===== src/rtl/dds_pkg.sv =====
// Shared widths, quadrant encoding and fold helper for the DDS phase front end.
package dds_pkg;

    localparam int PHASE_W   = 6;
    localparam int QUAD_W    = 2;
    localparam int LUT_DEPTH = 64;

    localparam logic [PHASE_W-1:0] ADDR_MAX = 6'd63;

    typedef enum logic [QUAD_W-1:0] {
        Q0_RISE  = 2'd0,
        Q1_FALL  = 2'd1,
        Q2_NRISE = 2'd2,
        Q3_NFALL = 2'd3
    } quadrant_t;

    // Mirror index inside a quarter wave: (~a + 1) mod 64, so 0 maps to 0.
    function automatic logic [PHASE_W-1:0] twos_neg(input logic [PHASE_W-1:0] a);
        logic [PHASE_W-1:0] r;
        r = ~a + 6'd1;
        return r;
    endfunction

endpackage


===== src/rtl/dds_phase_fold_if.sv =====
// Bundle of enable input and phase/fold outputs shared between the DDS front end and its consumer.
interface dds_phase_fold_if
    import dds_pkg::*;
();

    logic               en;
    logic [PHASE_W-1:0] addr;
    logic [QUAD_W-1:0]  quadrant;
    logic               phase_pos;
    logic               sign_bit;
    logic [PHASE_W-1:0] lut_addr;
    logic               peak;

    modport master (
        output en,
        input  addr,
        input  quadrant,
        input  phase_pos,
        input  sign_bit,
        input  lut_addr,
        input  peak
    );

    modport slave (
        input  en,
        output addr,
        output quadrant,
        output phase_pos,
        output sign_bit,
        output lut_addr,
        output peak
    );

endinterface


===== src/rtl/dds_phase_fold_fold.sv =====
// Quarter-wave fold: mirrors the LUT index in odd quadrants and flags the peak sample.
module quarter_wave_fold
    import dds_pkg::*;
(
    input  logic [PHASE_W-1:0] addr_i,
    input  logic               phase_pos_i,
    output logic [PHASE_W-1:0] lut_addr_o,
    output logic               peak_o
);

    // Mirrored index 0 is the 90/270 degree sample, which the LUT cannot hold.
    always_comb begin
        lut_addr_o = addr_i;
        peak_o     = 1'b0;
        if (phase_pos_i) begin
            lut_addr_o = twos_neg(addr_i);
            peak_o     = ~(|addr_i);
        end else begin
            lut_addr_o = addr_i;
            peak_o     = 1'b0;
        end
    end

endmodule


===== src/rtl/dds_phase_fold.sv =====
// DDS phase accumulator: 6-bit phase counter plus 2-bit quadrant, folded into a quarter-wave LUT address.
module dds_phase_fold
    import dds_pkg::*;
(
    input  logic              clk,
    input  logic              rst,
    dds_phase_fold_if.slave   bus
);

    logic [PHASE_W-1:0] addr_d;
    logic [PHASE_W-1:0] addr_q;
    quadrant_t          quad_d;
    quadrant_t          quad_q;

    // Next-state: step the phase when enabled, carrying into the quadrant at 63.
    always_comb begin
        addr_d = addr_q;
        quad_d = quad_q;
        if (bus.en) begin
            addr_d = addr_q + 6'd1;
            if (addr_q == ADDR_MAX) begin
                quad_d = quadrant_t'(quad_q + 2'd1);
            end else begin
                quad_d = quad_q;
            end
        end else begin
            addr_d = addr_q;
            quad_d = quad_q;
        end
    end

    // Phase and quadrant registers; reset clears them immediately.
    always_ff @(posedge clk or negedge rst) begin
        if (!rst) begin
            addr_q <= 6'd0;
            quad_q <= Q0_RISE;
        end else begin
            addr_q <= addr_d;
            quad_q <= quad_d;
        end
    end

    assign bus.addr      = addr_q;
    assign bus.quadrant  = quad_q;
    assign bus.phase_pos = quad_q[0];
    assign bus.sign_bit  = quad_q[1];

    quarter_wave_fold u_fold (
        .addr_i      (addr_q),
        .phase_pos_i (quad_q[0]),
        .lut_addr_o  (bus.lut_addr),
        .peak_o      (bus.peak)
    );

endmodule


===== src/flat_wrapper.sv =====
// flat-port wrapper written by rule: the top's interface ports become plain ports
module dds_phase_fold_flat import dds_pkg::*;
  (clk, rst, bus_en, bus_addr, bus_quadrant, bus_phase_pos, bus_sign_bit, bus_lut_addr, bus_peak);
  dds_phase_fold_if bus_i ();
  input  logic clk;
  input  logic rst;
  input wire logic [$bits(bus_i.en)-1:0] bus_en;
  output wire logic [$bits(bus_i.addr)-1:0] bus_addr;
  output wire logic [$bits(bus_i.quadrant)-1:0] bus_quadrant;
  output wire logic [$bits(bus_i.phase_pos)-1:0] bus_phase_pos;
  output wire logic [$bits(bus_i.sign_bit)-1:0] bus_sign_bit;
  output wire logic [$bits(bus_i.lut_addr)-1:0] bus_lut_addr;
  output wire logic [$bits(bus_i.peak)-1:0] bus_peak;
  assign bus_i.en = bus_en;
  assign bus_addr = bus_i.addr;
  assign bus_quadrant = bus_i.quadrant;
  assign bus_phase_pos = bus_i.phase_pos;
  assign bus_sign_bit = bus_i.sign_bit;
  assign bus_lut_addr = bus_i.lut_addr;
  assign bus_peak = bus_i.peak;
  dds_phase_fold u_core (.clk(clk), .rst(rst), .bus(bus_i));
endmodule

===== config.mk =====
export PLATFORM = ihp-sg13g2
export DESIGN_NAME = dds_phase_fold_flat
export DESIGN_NICKNAME = d
export VERILOG_FILES = /design/src/rtl/dds_pkg.sv /design/src/rtl/dds_phase_fold_if.sv /design/src/rtl/dds_phase_fold_fold.sv /design/src/rtl/dds_phase_fold.sv /design/src/flat_wrapper.sv
export SDC_FILE = /design/constraint.sdc
export NUM_CORES = 1
export LEC_CHECK = 0
export BUFFER_PORTS_ARGS = -buffer_cell sg13g2_buf_2
export CORE_AREA = 25 25 88 91
export CTS_CLUSTER_SIZE = 5
export DETAILED_ROUTE_END_ITERATION = 16
export DIE_AREA = 0 0 113 116
export HOLD_SLACK_MARGIN = 0.08
export PLACE_DENSITY_LB_ADDON = 0.25
export RECOVER_POWER = 100
export SLEW_MARGIN = 20
export SYNTH_ARGS = -nofsm -noshare
export SYNTH_HDL_FRONTEND = slang
export SYNTH_SLANG_ARGS = --single-unit

===== constraint.sdc =====
create_clock -name clk -period 0.85 [get_ports clk]
set_input_delay 0.17 -clock clk [delete_from_list [all_inputs] [get_ports clk]]
set_output_delay 0.17 -clock clk [all_outputs]
set_load 0.1 [all_outputs]

== Word level (Yosys, flattened, before mapping) ==
Cells that the tools add are included.
Operators by class
  $add $sub $neg: 3
  eq/ne operators: 1
  muxes and demuxes: 2
  bitwise logic cells: 2
  reduce and logical (&&, ||, !) cells: 2
Operators with widths (count)
  $add A6 B1 Y6 const B: 2
  $eq A6 B6 Y1 const B: 1
  $mux W6: 1
  $not A6 Y6: 1
  $reduce_or A6 Y1: 1
  $add A2 B1 Y2 const B: 1
  $reduce_and A2 Y1: 1
  $mux W1: 1
  $not A1 Y1: 1
Word-level totals
  register bits after elaboration: 8
  bits of input ports: 3
  output and inout bits: 17
  logic and storage cells: 12

== Longest topological paths before layout ==
Gate-level depths: netlist (run 1).
  depth in word-level cells: 3
  depth in mapped cells: 4

== Hierarchy ==
A second synthesis (run 1) with hierarchy kept.
Second synthesis, totals
  cells, all modules: 41
  area, all modules: 760.2 um^2
Modules (own cells, without submodules)
  dds_phase_fold: times used 1, cells each 26, area an instance 598.8 um^2
  quarter_wave_fold: times used 1, cells each 15, area an instance 161.5 um^2

== Least setup slack after synthesis (run 1) ==
OpenSTA, ideal clock, no wires.
  kind: register to output
  start: reg u_core.addr_q[2] (netlist: u_core.bus.addr[2])
  end: out bus_peak
  data arrival time: 2.041 ns
  data required time: 0.680 ns
  setup slack: -1.361 ns
  stages on the path, launching flop included: 4
  path buffers: 1
  cell sequence: dfrbpq_1 buf_8 or4_1 nor4_1
On the way
  word-level cells in the longest chain between the ends: 3
RTL lines
  start: declaration: line dds_phase_fold.sv:11  | logic [PHASE_W-1:0] addr_q;
  start signal: assignment: line dds_phase_fold.sv:38  | addr_q <= addr_d;
  $reduce_or A6 Y1: line dds_phase_fold_fold.sv:17  | peak_o = ~(|addr_i);
  $not A1 Y1: line dds_phase_fold_fold.sv:17
  $mux W1: line dds_phase_fold_fold.sv:15  | if (phase_pos_i) begin
  end: declaration: line flat_wrapper.sv:13  | output wire logic [$bits(bus_i.peak)-1:0] bus_peak;
Every way passes these cells.

== Worst setup path in the final report (run 1) ==
Ends and elaborated chain as after synthesis.

==> implementation parameters, run 1 <==
Parameter                              Value

Synthesis
  Yosys warns    1
  Post-synthesis register bit count    8
  Cell area after synthesis    around 790 um^2
  Syn avg cell area    between 15 and 20 um^2
  Sequential fraction of the synthesis area    49.7%
  Net Count, Synth    46
  Distinct cell type count of the synthesized netlist    16
  Post-Synthesis Cells    43

Critical path
  CP required    0.68 ns
  Length in cells of the worst reg-to-reg path    7
  Worst reg2reg path startpoint    u_core.bus.addr[0]$_DFFE_PN0P_
  Worst-path cell with the longest stage delay    sg13g2_or4_1
  Category of the critical setup timing path    flip-flop to output port
  Critical Path Sink Type    output port
  RR Endpoint    u_core.bus.quadrant[1]$_DFFE_PN0P_
  Ordered cell list for the critical path    or4_1 > buf_2 > nor4_2 > buf_16
  Arrival time worst endpoint    1.00 ns
  Worst setup slack for register-to-register paths    -0.07 ns
  Largest stage delay, worst path    0.21 ns
  Critical-path maximum fanout    2
  Launching element type of the critical path    flip-flop

Timing
  Upper clock frequency limit    853 MHz
  Worst-Margin Slew    0.226 ns
  Final Skew    0.00236 ns
  Final setup vio count    15
  WHS    0.174 ns
  Final critical delay including setup and external delays    1.17 ns
  RSZ-0062 raised after global routing    yes
  Slew Limit Fails    0
  Fraction of the cycle the final worst path needs    138%
  Setup WS post-layout    -0.322 ns
  Endpoints failing hold    0
  Number of max-fanout violations in the final report    0
  Worst slew slack as a fraction of its limit    91.0%
  Setup TNS Final    -2.04 ns

Clocking
  Number of buffers inserted for hold repair after clock tree synthesis    0
  Root Buffer    sg13g2_buf_2
  CTS tree    built
  Clock buffers created by TritonCTS    3
  CTS HTree Levels    1
  Total clock sinks    8
  Skew-Pair Late Insertion Delay    0.16 ns
  Clk slew on worst S/H paths    0.05 ns
  Maximum buffer depth of the clock tree    2

Floorplanning
  Y dimension of the die    116 um
  Initial core utilization    19.7%
  Tap Cells    0
  Std cell rows    17
  Die X-Extent    113 um
  Top-level port count    20
  Core Area    around 4000 um^2
  Area enclosed by the die boundary    13100 um^2

Global routing
  Antenna violations before repair    0
  Vias in the first global route    434
  Leftover overflow at the end of global routing    0
  Maximum number of pins on one net before global-route repair    9
  Wire length of the first global-routing pass    3240 um
  GRT Util Overall    between 2 and 2.5%

Routing
  Routed wire length    about 2100 um
  Vias    400
  Average vias per placed instance    5.00
  Antenna violation net count after detailed routing    0
  Average wire per standard cell    roughly 26 um
  Number of optimization iterations in the first detailed-route pass    2
  DRC errors left    0
  Number of DRC violations after detailed-routing iteration 0    30

Place
  Post-detail-place hpwl    1610 um
  Count of input and output buffers    19
  Post-detailed-placement cell area    1390 um^2
  RD Place Congestion    just under 0.5
  Setup slack after placement    -0.157 ns

Status
  Violations in the final reports    setup timing
  Status    complete, but fails checks

Min path
  Startpoint of the worst hold path    bus_en
  Hold Path Class    input pin to flip-flop
  Instance count along the most critical hold path    2
  Worst hold endpoint    u_core.bus.addr[0]$_DFFE_PN0P_

Cells and area
  Post-route cell area    1650 um^2
  Filler cell count in the final layout    243
  Signed area change from the synthesized netlist to the final layout    109%
  Fraction of final layout cells with drive strength greater than 1    between 50% and 60%
  Number of diodes    0
  Total number of nets in the final design    85

Job
  Number of max-cap violations    0
worst max path at each step:
stage                                         startpoint         endpoint  slack (ns)  cells past startpoint
after floorplan           u_core.bus.addr[2]$_DFFE_PN0P_  bus_lut_addr[5]       -0.71                      4
after global routing      u_core.bus.addr[2]$_DFFE_PN0P_  bus_lut_addr[5]       -0.41                      4
after CTS                 u_core.bus.addr[2]$_DFFE_PN0P_  bus_lut_addr[5]       -0.32                      4
after global placement    u_core.bus.addr[0]$_DFFE_PN0P_  bus_lut_addr[5]       -0.15                      4
final                     u_core.bus.addr[2]$_DFFE_PN0P_         bus_peak       -0.32                      4
after detailed placement  u_core.bus.addr[1]$_DFFE_PN0P_  bus_lut_addr[4]       -0.16                      5
cells by family (layout without fill, tap and decap cells):
| kind of cell | after synthesis | in the layout | share of synthesized area (%) |
|---|---|---|---|
| AOI/OAI and AO/OA | 2 | 2 | 2.30 |
| xor gates and xnor gates | 13 | 13 | 23.9 |
| buffers and inverters | 5 | 42 | 6.44 |
| DFF | 8 | 8 | 49.7 |
| and+or+nand+nor | 15 | 15 | 17.7 |
repair_timing:
item	CTS	global route
pin swaps	17	4
setup endpoints to repair	17	18
resized for setup	20	14
endpoints found under the hold margin	0	0
setup buffers	5	2
cells in the final DEF, fill, tap and decap left out:
cell type        instances
sg13g2_nor4_2            1
sg13g2_buf_4             3
sg13g2_inv_1             1
sg13g2_buf_16           11
sg13g2_buf_8             6
sg13g2_nor3_2            1
sg13g2_buf_2            13
sg13g2_nand4_1           2
sg13g2_nand3_1           2
sg13g2_nand2_2           4
sg13g2_xor2_1            2
sg13g2_xnor2_1          11
sg13g2_nor2_2            1
sg13g2_dfrbpq_2          7
sg13g2_dfrbpq_1          1
sg13g2_and3_1            1
sg13g2_or4_1             1
sg13g2_nand2_1           1
sg13g2_or2_1             1
sg13g2_o21ai_1           2
sg13g2_buf_1             8
cell usage after synthesis:
cell | count | area share, %
sg13g2_nor3_1 | 1 | 1.1
sg13g2_o21ai_1 | 2 | 2.3
sg13g2_dfrbpq_1 | 8 | 50
sg13g2_and3_1 | 1 | 1.6
sg13g2_nor4_1 | 1 | 1.4
sg13g2_nand3_1 | 2 | 2.3
sg13g2_buf_1 | 3 | 2.8
sg13g2_nor2_1 | 1 | 0.92
sg13g2_xor2_1 | 2 | 3.7
sg13g2_nand2_1 | 5 | 4.6
sg13g2_buf_8 | 1 | 3.0
sg13g2_or4_1 | 1 | 1.8
sg13g2_or2_1 | 1 | 1.1
sg13g2_xnor2_1 | 11 | 20
sg13g2_nand4_1 | 2 | 2.8
sg13g2_inv_1 | 1 | 0.69
critical path, delay by kind of cell, from the launching register on:
family	cells	cell delay, ns
and+or+nand+nor	2	0.40
buffers and inverters	2	0.25
DFF	1	0.20
metal layers:
layer	up-vias	wire length, um	global-route usage (%)
Metal5	-	0	0
Metal1	221	-	-
Metal2	179	1240	6.19
Metal3	0	853	3.78
Metal4	0	0	0
state kept, by name (all words and copies together), names as in the netlist:
| register | cells |
|---|---|
| u_core.bus.addr | 6 |
| u_core.bus.quadrant | 2 |
cell type report:
class                           count  area, um^2  area share [%]
Timing Repair Buffer               38         833            50.4
Multi-Input combinational cell     30         383            23.2
Sequential cell                     8         405            24.5
Clock buffer                        3        27.2            1.65
Inverter                            1        5.44           0.329
metrics by stage:
stage | std cells | util [%]
2_1_floorplan | 43 | -
3_3_place_gp | 72 | 34.7
3_5_place_dp | 72 | 34.7
4_1_cts | 80 | 40.0
5_1_grt | 80 | 41.2
6_report | 80 | 41.2
Power of run 1 is left out: the tool's default activity adds up to more than one toggle a clock period on the data nets, which glitch-free logic cannot reach.
==> inputs of run 2 (changes only) <==
--- a/config.mk
+++ b/config.mk
@@ -10,6 +10,7 @@
 export CTS_CLUSTER_SIZE = 5
 export DETAILED_ROUTE_END_ITERATION = 16
 export DIE_AREA = 0 0 113 116
+export GPL_TIMING_DRIVEN = 0
 export HOLD_SLACK_MARGIN = 0.08
 export PLACE_DENSITY_LB_ADDON = 0.25
 export RECOVER_POWER = 100
==> implementation parameters, run 2 (synthesized netlist as in run 1, its figures left out) <==
Parameter                              Value

Routing
  Number of DRC violations after detailed-routing iteration 0    24 (-20%)
  Vias    402 (+0.50%)
  Wire length on Metal3    823 um (-3.5%)
  Top Metal Used    Metal4
  Routed wire length    2140 um (+1.9%)
  Average vias per placed instance    4.90 (-2.0%)
  Average wire per standard cell    26.1 um (-0.63%)
  DRC errors left    0 (unchanged)
  Number of optimization iterations in the first detailed-route pass    4 (+2)
  Metal4 wire len    50 um (+50 um)
  Metal2 layer wirelength in the final routing    1260 um (+1.5%)
  Antenna violation net count after detailed routing    0 (unchanged)

Clocking
  CTS tree    built
  Clk slew on worst S/H paths    0.05 ns (about the same)
  Clock buffers created by TritonCTS    3 (unchanged)
  Maximum buffer depth of the clock tree    2 (unchanged)
  CTS HTree Levels    1 (unchanged)
  Root Buffer    sg13g2_buf_2
  Total clock sinks    8 (unchanged)
  Skew-Pair Late Insertion Delay    0.15 ns (about the same)

Status
  Violations in the final reports    setup timing
  Status    complete, but fails checks

Timing
  RSZ-0062 raised after global routing    yes
  Final Skew    0.00342 ns (+0.00106 ns)
  Final setup vio count    8 (-7)
  Endpoints failing hold    0 (unchanged)
  Slew Limit Fails    0 (unchanged)
  Upper clock frequency limit    852 MHz (-0.13%)
  Number of max-fanout violations in the final report    0 (unchanged)
  Worst-Margin Slew    0.231 ns (+0.00495 ns)
  Setup WS post-layout    -0.324 ns (-0.00158 ns)
  Fraction of the cycle the final worst path needs    138% (+0.19 points)
  Worst slew slack as a fraction of its limit    90.8% (-0.20 points)
  Final critical delay including setup and external delays    1.17 ns (+0.00158 ns)

Critical path
  Arrival time worst endpoint    1.00 ns (about the same)
  Cell occurring most often along the worst timing path    sg13g2_buf_8
  Largest stage delay, worst path    0.20 ns (about the same)
  Critical Path Sink Type    output port
  CP required    0.68 ns (about the same)
  Kind of cell adding the most delay to the critical path    buffers and inverters
  Worst setup slack for register-to-register paths    -0.10 ns (-0.03 ns)
  Category of the critical setup timing path    flip-flop to output port
  Launching element type of the critical path    flip-flop
  Buffers plus inverters on the worst setup path    2 (unchanged)
  Critical-path maximum fanout    3 (+1)
  Worst-path cell with the longest stage delay    sg13g2_dfrbpq_2
  Ordered cell list for the critical path    buf_8 > or4_1 > o21ai_1 > xnor2_1 > buf_8

Place
  Post-detail-place hpwl    1440 um (-11%)
  Count of input and output buffers    19 (unchanged)
  Setup slack after placement    -0.384 ns (-0.227 ns)
  RD Place Congestion    0.487 (+0.70%)

Global routing
  Antenna violations before repair    0 (unchanged)
  Vias in the first global route    431 (-0.69%)
  GRT Util Overall    2.39% (-0.047 points)
  Leftover overflow at the end of global routing    0 (unchanged)
  Maximum number of pins on one net before global-route repair    9 (unchanged)
  Wire length of the first global-routing pass    3300 um (+2.0%)

Floorplanning
  Std cell rows    17 (unchanged)
  Area enclosed by the die boundary    13100 um^2 (unchanged)
  Core Area    4010 um^2 (unchanged)
  Die X-Extent    113 um (unchanged)
  Top-level port count    20 (unchanged)
  Tap Cells    0 (unchanged)
  Initial core utilization    19.7% (unchanged)
  Y dimension of the die    116 um (unchanged)

Cells and area
  Most frequent cells in the layout    sg13g2_buf_2, sg13g2_buf_8, sg13g2_xnor2_1, sg13g2_buf_1, sg13g2_dfrbpq_2
  Signed area change from the synthesized netlist to the final layout    73.8%
  Number of flip-flops under the largest register name    6 (unchanged)
  Total number of nets in the final design    87 (+2.4%)
  Fraction of final layout cells with drive strength greater than 1    56.1% (-2.7 points)
  Most common cell after layout, fill and taps aside    sg13g2_buf_2
  Number of diodes    0 (unchanged)

Job
  Number of max-cap violations    0 (unchanged)

Min path
  Hold Path Class    input pin to flip-flop
[run 2: repair_timing]
action	in CTS	in global routing
pin swaps	14	13
resized for setup	28	11
hold buffers	0	0
setup buffers	11	8
setup endpoints to repair	12	14
[run 2: cell type report]
type / instances / area (um^2)
inverters: 1 / 5.44
multi-input cells: 30 / 376
clock buffers: 3 / 27.2
repair buffers: 36 / 492
flip-flops and latches: 8 / 406
fillers: 268 / 2640
plain buffers: 4 / 65.3
[run 2: final timing paths]
kind,start,to,cells past startpoint
max in group asynchronous,rst,u_core.bus.addr[5]$_DFFE_PN0P_,1
min in group asynchronous,rst,u_core.bus.addr[3]$_DFFE_PN0P_,1
max reg2reg,u_core.bus.addr[2]$_DFFE_PN0P_,u_core.bus.quadrant[1]$_DFFE_PN0P_,6
max,u_core.bus.addr[2]$_DFFE_PN0P_,bus_lut_addr[5],5
min reg2reg,u_core.bus.quadrant[1]$_DFFE_PN0P_,u_core.bus.quadrant[1]$_DFFE_PN0P_,1
min,bus_en,u_core.bus.addr[0]$_DFFE_PN0P_,2
[run 2: per-layer routing]
metal | up-vias | track usage, %
Metal5 | - | 0
Metal4 | 0 | 0
Metal3 | 5 | 3.75
Metal2 | 171 | 6.01
Metal1 | 226 | -
[run 2: per-stage QoR]
stage                     TNS [ns]  std cells  hold WS [ns]  util [%]  instance area [um^2]
after floorplan              -3.64         43         0.243         -                   827
after global placement      -0.739         62         0.273      24.9                  1000
after detailed placement     -1.62         63         0.275      25.1                  1010
after CTS                    -1.69         77         0.180      33.3                  1340
after global routing         -2.32         82         0.179      34.2                  1370
final                        -1.62         82         0.182      34.2                  1370
[run 2: worst reg2reg max path, stage delays in order, from the launching register on]
cell	delay, ns
sg13g2_dfrbpq_2	0.20
sg13g2_buf_8	0.07
sg13g2_buf_1	0.08
sg13g2_buf_8	0.08
sg13g2_nand4_1	0.16
sg13g2_nor3_2	0.13
sg13g2_xor2_1	0.11
Power of run 2 is left out for the same reason.
==> inputs of run 3 (changes only) <==
--- a/config.mk
+++ b/config.mk
@@ -10,10 +10,10 @@
 export CTS_CLUSTER_SIZE = 5
 export DETAILED_ROUTE_END_ITERATION = 16
 export DIE_AREA = 0 0 113 116
-export GPL_TIMING_DRIVEN = 0
 export HOLD_SLACK_MARGIN = 0.08
 export PLACE_DENSITY_LB_ADDON = 0.25
 export RECOVER_POWER = 100
+export REMOVE_ABC_BUFFERS = 1
 export SLEW_MARGIN = 20
 export SYNTH_ARGS = -nofsm -noshare
 export SYNTH_HDL_FRONTEND = slang
==> implementation parameters, run 3 (synthesized netlist as in run 1, its figures left out) <==
Parameter                              Value

Status
  Status    complete, but fails checks
  Violations in the final reports    setup timing

Cells and area
  Final instance count without filler cells    78 (-4.9%)
  Number of diodes    0 (unchanged)
  Signed area change from the synthesized netlist to the final layout    84.8%
  Total number of nets in the final design    83 (-4.6%)
  Number of flip-flops under the largest register name    6 (unchanged)
  Most common cell after layout, fill and taps aside    sg13g2_buf_1
  Most frequent cells in the layout    sg13g2_buf_1, sg13g2_xnor2_1, sg13g2_buf_2, sg13g2_buf_8, sg13g2_buf_16
  Fraction of final layout cells with drive strength greater than 1    43.6% (-13 points)

Place
  RD Place Congestion    0.494 (+1.5%)
  Count of input and output buffers    19 (unchanged)
  Number of placed cells counting well taps    74 (+17%)
  Post-detail-place hpwl    1530 um (+6.4%)
  Setup slack after placement    -0.155 ns (+0.229 ns)

Global routing
  GRT Util Overall    2.12% (-0.27 points)
  Vias in the first global route    439 (+1.9%)
  Wire length of the first global-routing pass    2870 um (-13%)
  Leftover overflow at the end of global routing    0 (unchanged)
  Antenna violations before repair    0 (unchanged)
  Maximum number of pins on one net before global-route repair    9 (unchanged)

Critical path
  Worst-path cell with the longest stage delay    sg13g2_or4_1
  Worst reg2reg path startpoint    u_core.bus.addr[0]$_DFFE_PN0P_
  CP Launch Point    u_core.bus.addr[2]$_DFFE_PN0P_
  Largest stage delay, worst path    0.22 ns (+0.02 ns)
  Ordered cell list for the critical path    or4_1 > o21ai_1 > xnor2_1 > buf_16
  Arrival time worst endpoint    1.00 ns (about the same)
  Critical-path maximum fanout    2 (-1)
  CP required    0.68 ns (about the same)
  Category of the critical setup timing path    flip-flop to output port
  Critical Path Sink Type    output port
  Launching element type of the critical path    flip-flop

Clocking
  Number of buffers inserted for hold repair after clock tree synthesis    0 (unchanged)
  Total clock sinks    8 (unchanged)
  Maximum buffer depth of the clock tree    2 (unchanged)
  Clk slew on worst S/H paths    0.05 ns (about the same)
  Clock buffers created by TritonCTS    3 (unchanged)
  CTS tree    built
  CTS HTree Levels    1 (unchanged)
  Skew-Pair Late Insertion Delay    0.15 ns (about the same)
  Root Buffer    sg13g2_buf_2

Timing
  Final Skew    0.00433 ns (+0.000907 ns)
  Slew Limit Fails    0 (unchanged)
  Worst slew slack as a fraction of its limit    91.0% (+0.24 points)
  Final critical delay including setup and external delays    1.17 ns (-0.00456 ns)
  Fraction of the cycle the final worst path needs    138% (-0.54 points)
  Final setup vio count    10 (+2)
  Setup WS post-layout    -0.319 ns (+0.00456 ns)
  Number of max-fanout violations in the final report    0 (unchanged)
  Endpoints failing hold    0 (unchanged)
  Worst-Margin Slew    0.225 ns (-0.00610 ns)
  Upper clock frequency limit    855 MHz (+0.39%)
  RSZ-0062 raised after global routing    yes
  Setup TNS Final    -1.81 ns (-0.197 ns)

Floorplanning
  Top-level port count    20 (unchanged)
  Area enclosed by the die boundary    13100 um^2 (unchanged)
  Y dimension of the die    116 um (unchanged)
  Tap Cells    0 (unchanged)
  Core Area    4010 um^2 (unchanged)
  Initial core utilization    19.7% (unchanged)
  Std cell rows    17 (unchanged)
  Die X-Extent    113 um (unchanged)

Routing
  Vias    376 (-6.5%)
  Number of DRC violations after detailed-routing iteration 0    16 (-33%)
  Average wire per standard cell    23.9 um (-8.3%)
  Average vias per placed instance    4.82 (-1.7%)
  Antenna violation net count after detailed routing    0 (unchanged)
  Number of optimization iterations in the first detailed-route pass    4 (unchanged)
  DRC errors left    0 (unchanged)
  Routed wire length    1870 um (-13%)

Job
  Number of max-cap violations    0 (unchanged)

Min path
  Startpoint of the worst hold path    bus_en
  Hold Path Class    input pin to flip-flop
run 3: repair_timing:
action | CTS | global route
setup buffers | 0 | 1
hold endpoints to repair | 0 | 0
setup endpoints to repair | 17 | 19
gates resized for setup | 14 | 12
pin swaps | 2 | 5
run 3: metal layers:
metal / global-route usage, % / wire length, um / vias to the layer above / share of wire, %
Metal5: 0 / 0 / - / 0
Metal4: 0 / 0 / 0 / 0
Metal3: 4.14 / 902 / 0 / 48
Metal2: 4.32 / 962 / 159 / 52
Metal1: - / - / 217 / -
run 3: area by class of cell:
| cell class | count | area [um^2] |
|---|---|---|
| sequential | 8 | 399 |
| fill | 255 | 2550 |
| multi-input combinational | 30 | 368 |
| timing repair buffer | 36 | 659 |
| clock buffer | 3 | 27.2 |
| inverter | 1 | 5.44 |
run 3: worst max-delay path, delay by kind of cell, from the launching register on:
family | cells | cell delay (ns)
AOI/OAI and AO/OA | 1 | 0.11
xor gates and xnor gates | 1 | 0.19
buffers and inverters | 1 | 0.14
DFF | 1 | 0.19
and+or+nand+nor | 1 | 0.22
run 3: metrics by stage:
step / hold WS, ns / area (um^2) / utilization, %
final: 0.178 / 1460 / 36.4
after global routing: 0.180 / 1460 / 36.4
after CTS: 0.167 / 1400 / 34.8
after detailed placement: 0.278 / 1300 / 32.4
after global placement: 0.279 / 1300 / 32.4
after floorplan: 0.243 / 744 / -
run 3: worst paths after layout:
check / endpoint / slack (ns) / cells after the start
max: bus_lut_addr[5] / -0.32 / 4
min: u_core.bus.addr[0]$_DFFE_PN0P_ / 0.18 / 2
max reg2reg: u_core.bus.addr[5]$_DFFE_PN0P_ / -0.08 / 4
min reg2reg: u_core.bus.quadrant[1]$_DFFE_PN0P_ / 0.29 / 1
max in group asynchronous: u_core.bus.addr[3]$_DFFE_PN0P_ / 0.45 / 1
min in group asynchronous: u_core.bus.quadrant[0]$_DFFE_PN0P_ / 0.37 / 1
Power of run 3 is left out for the same reason.
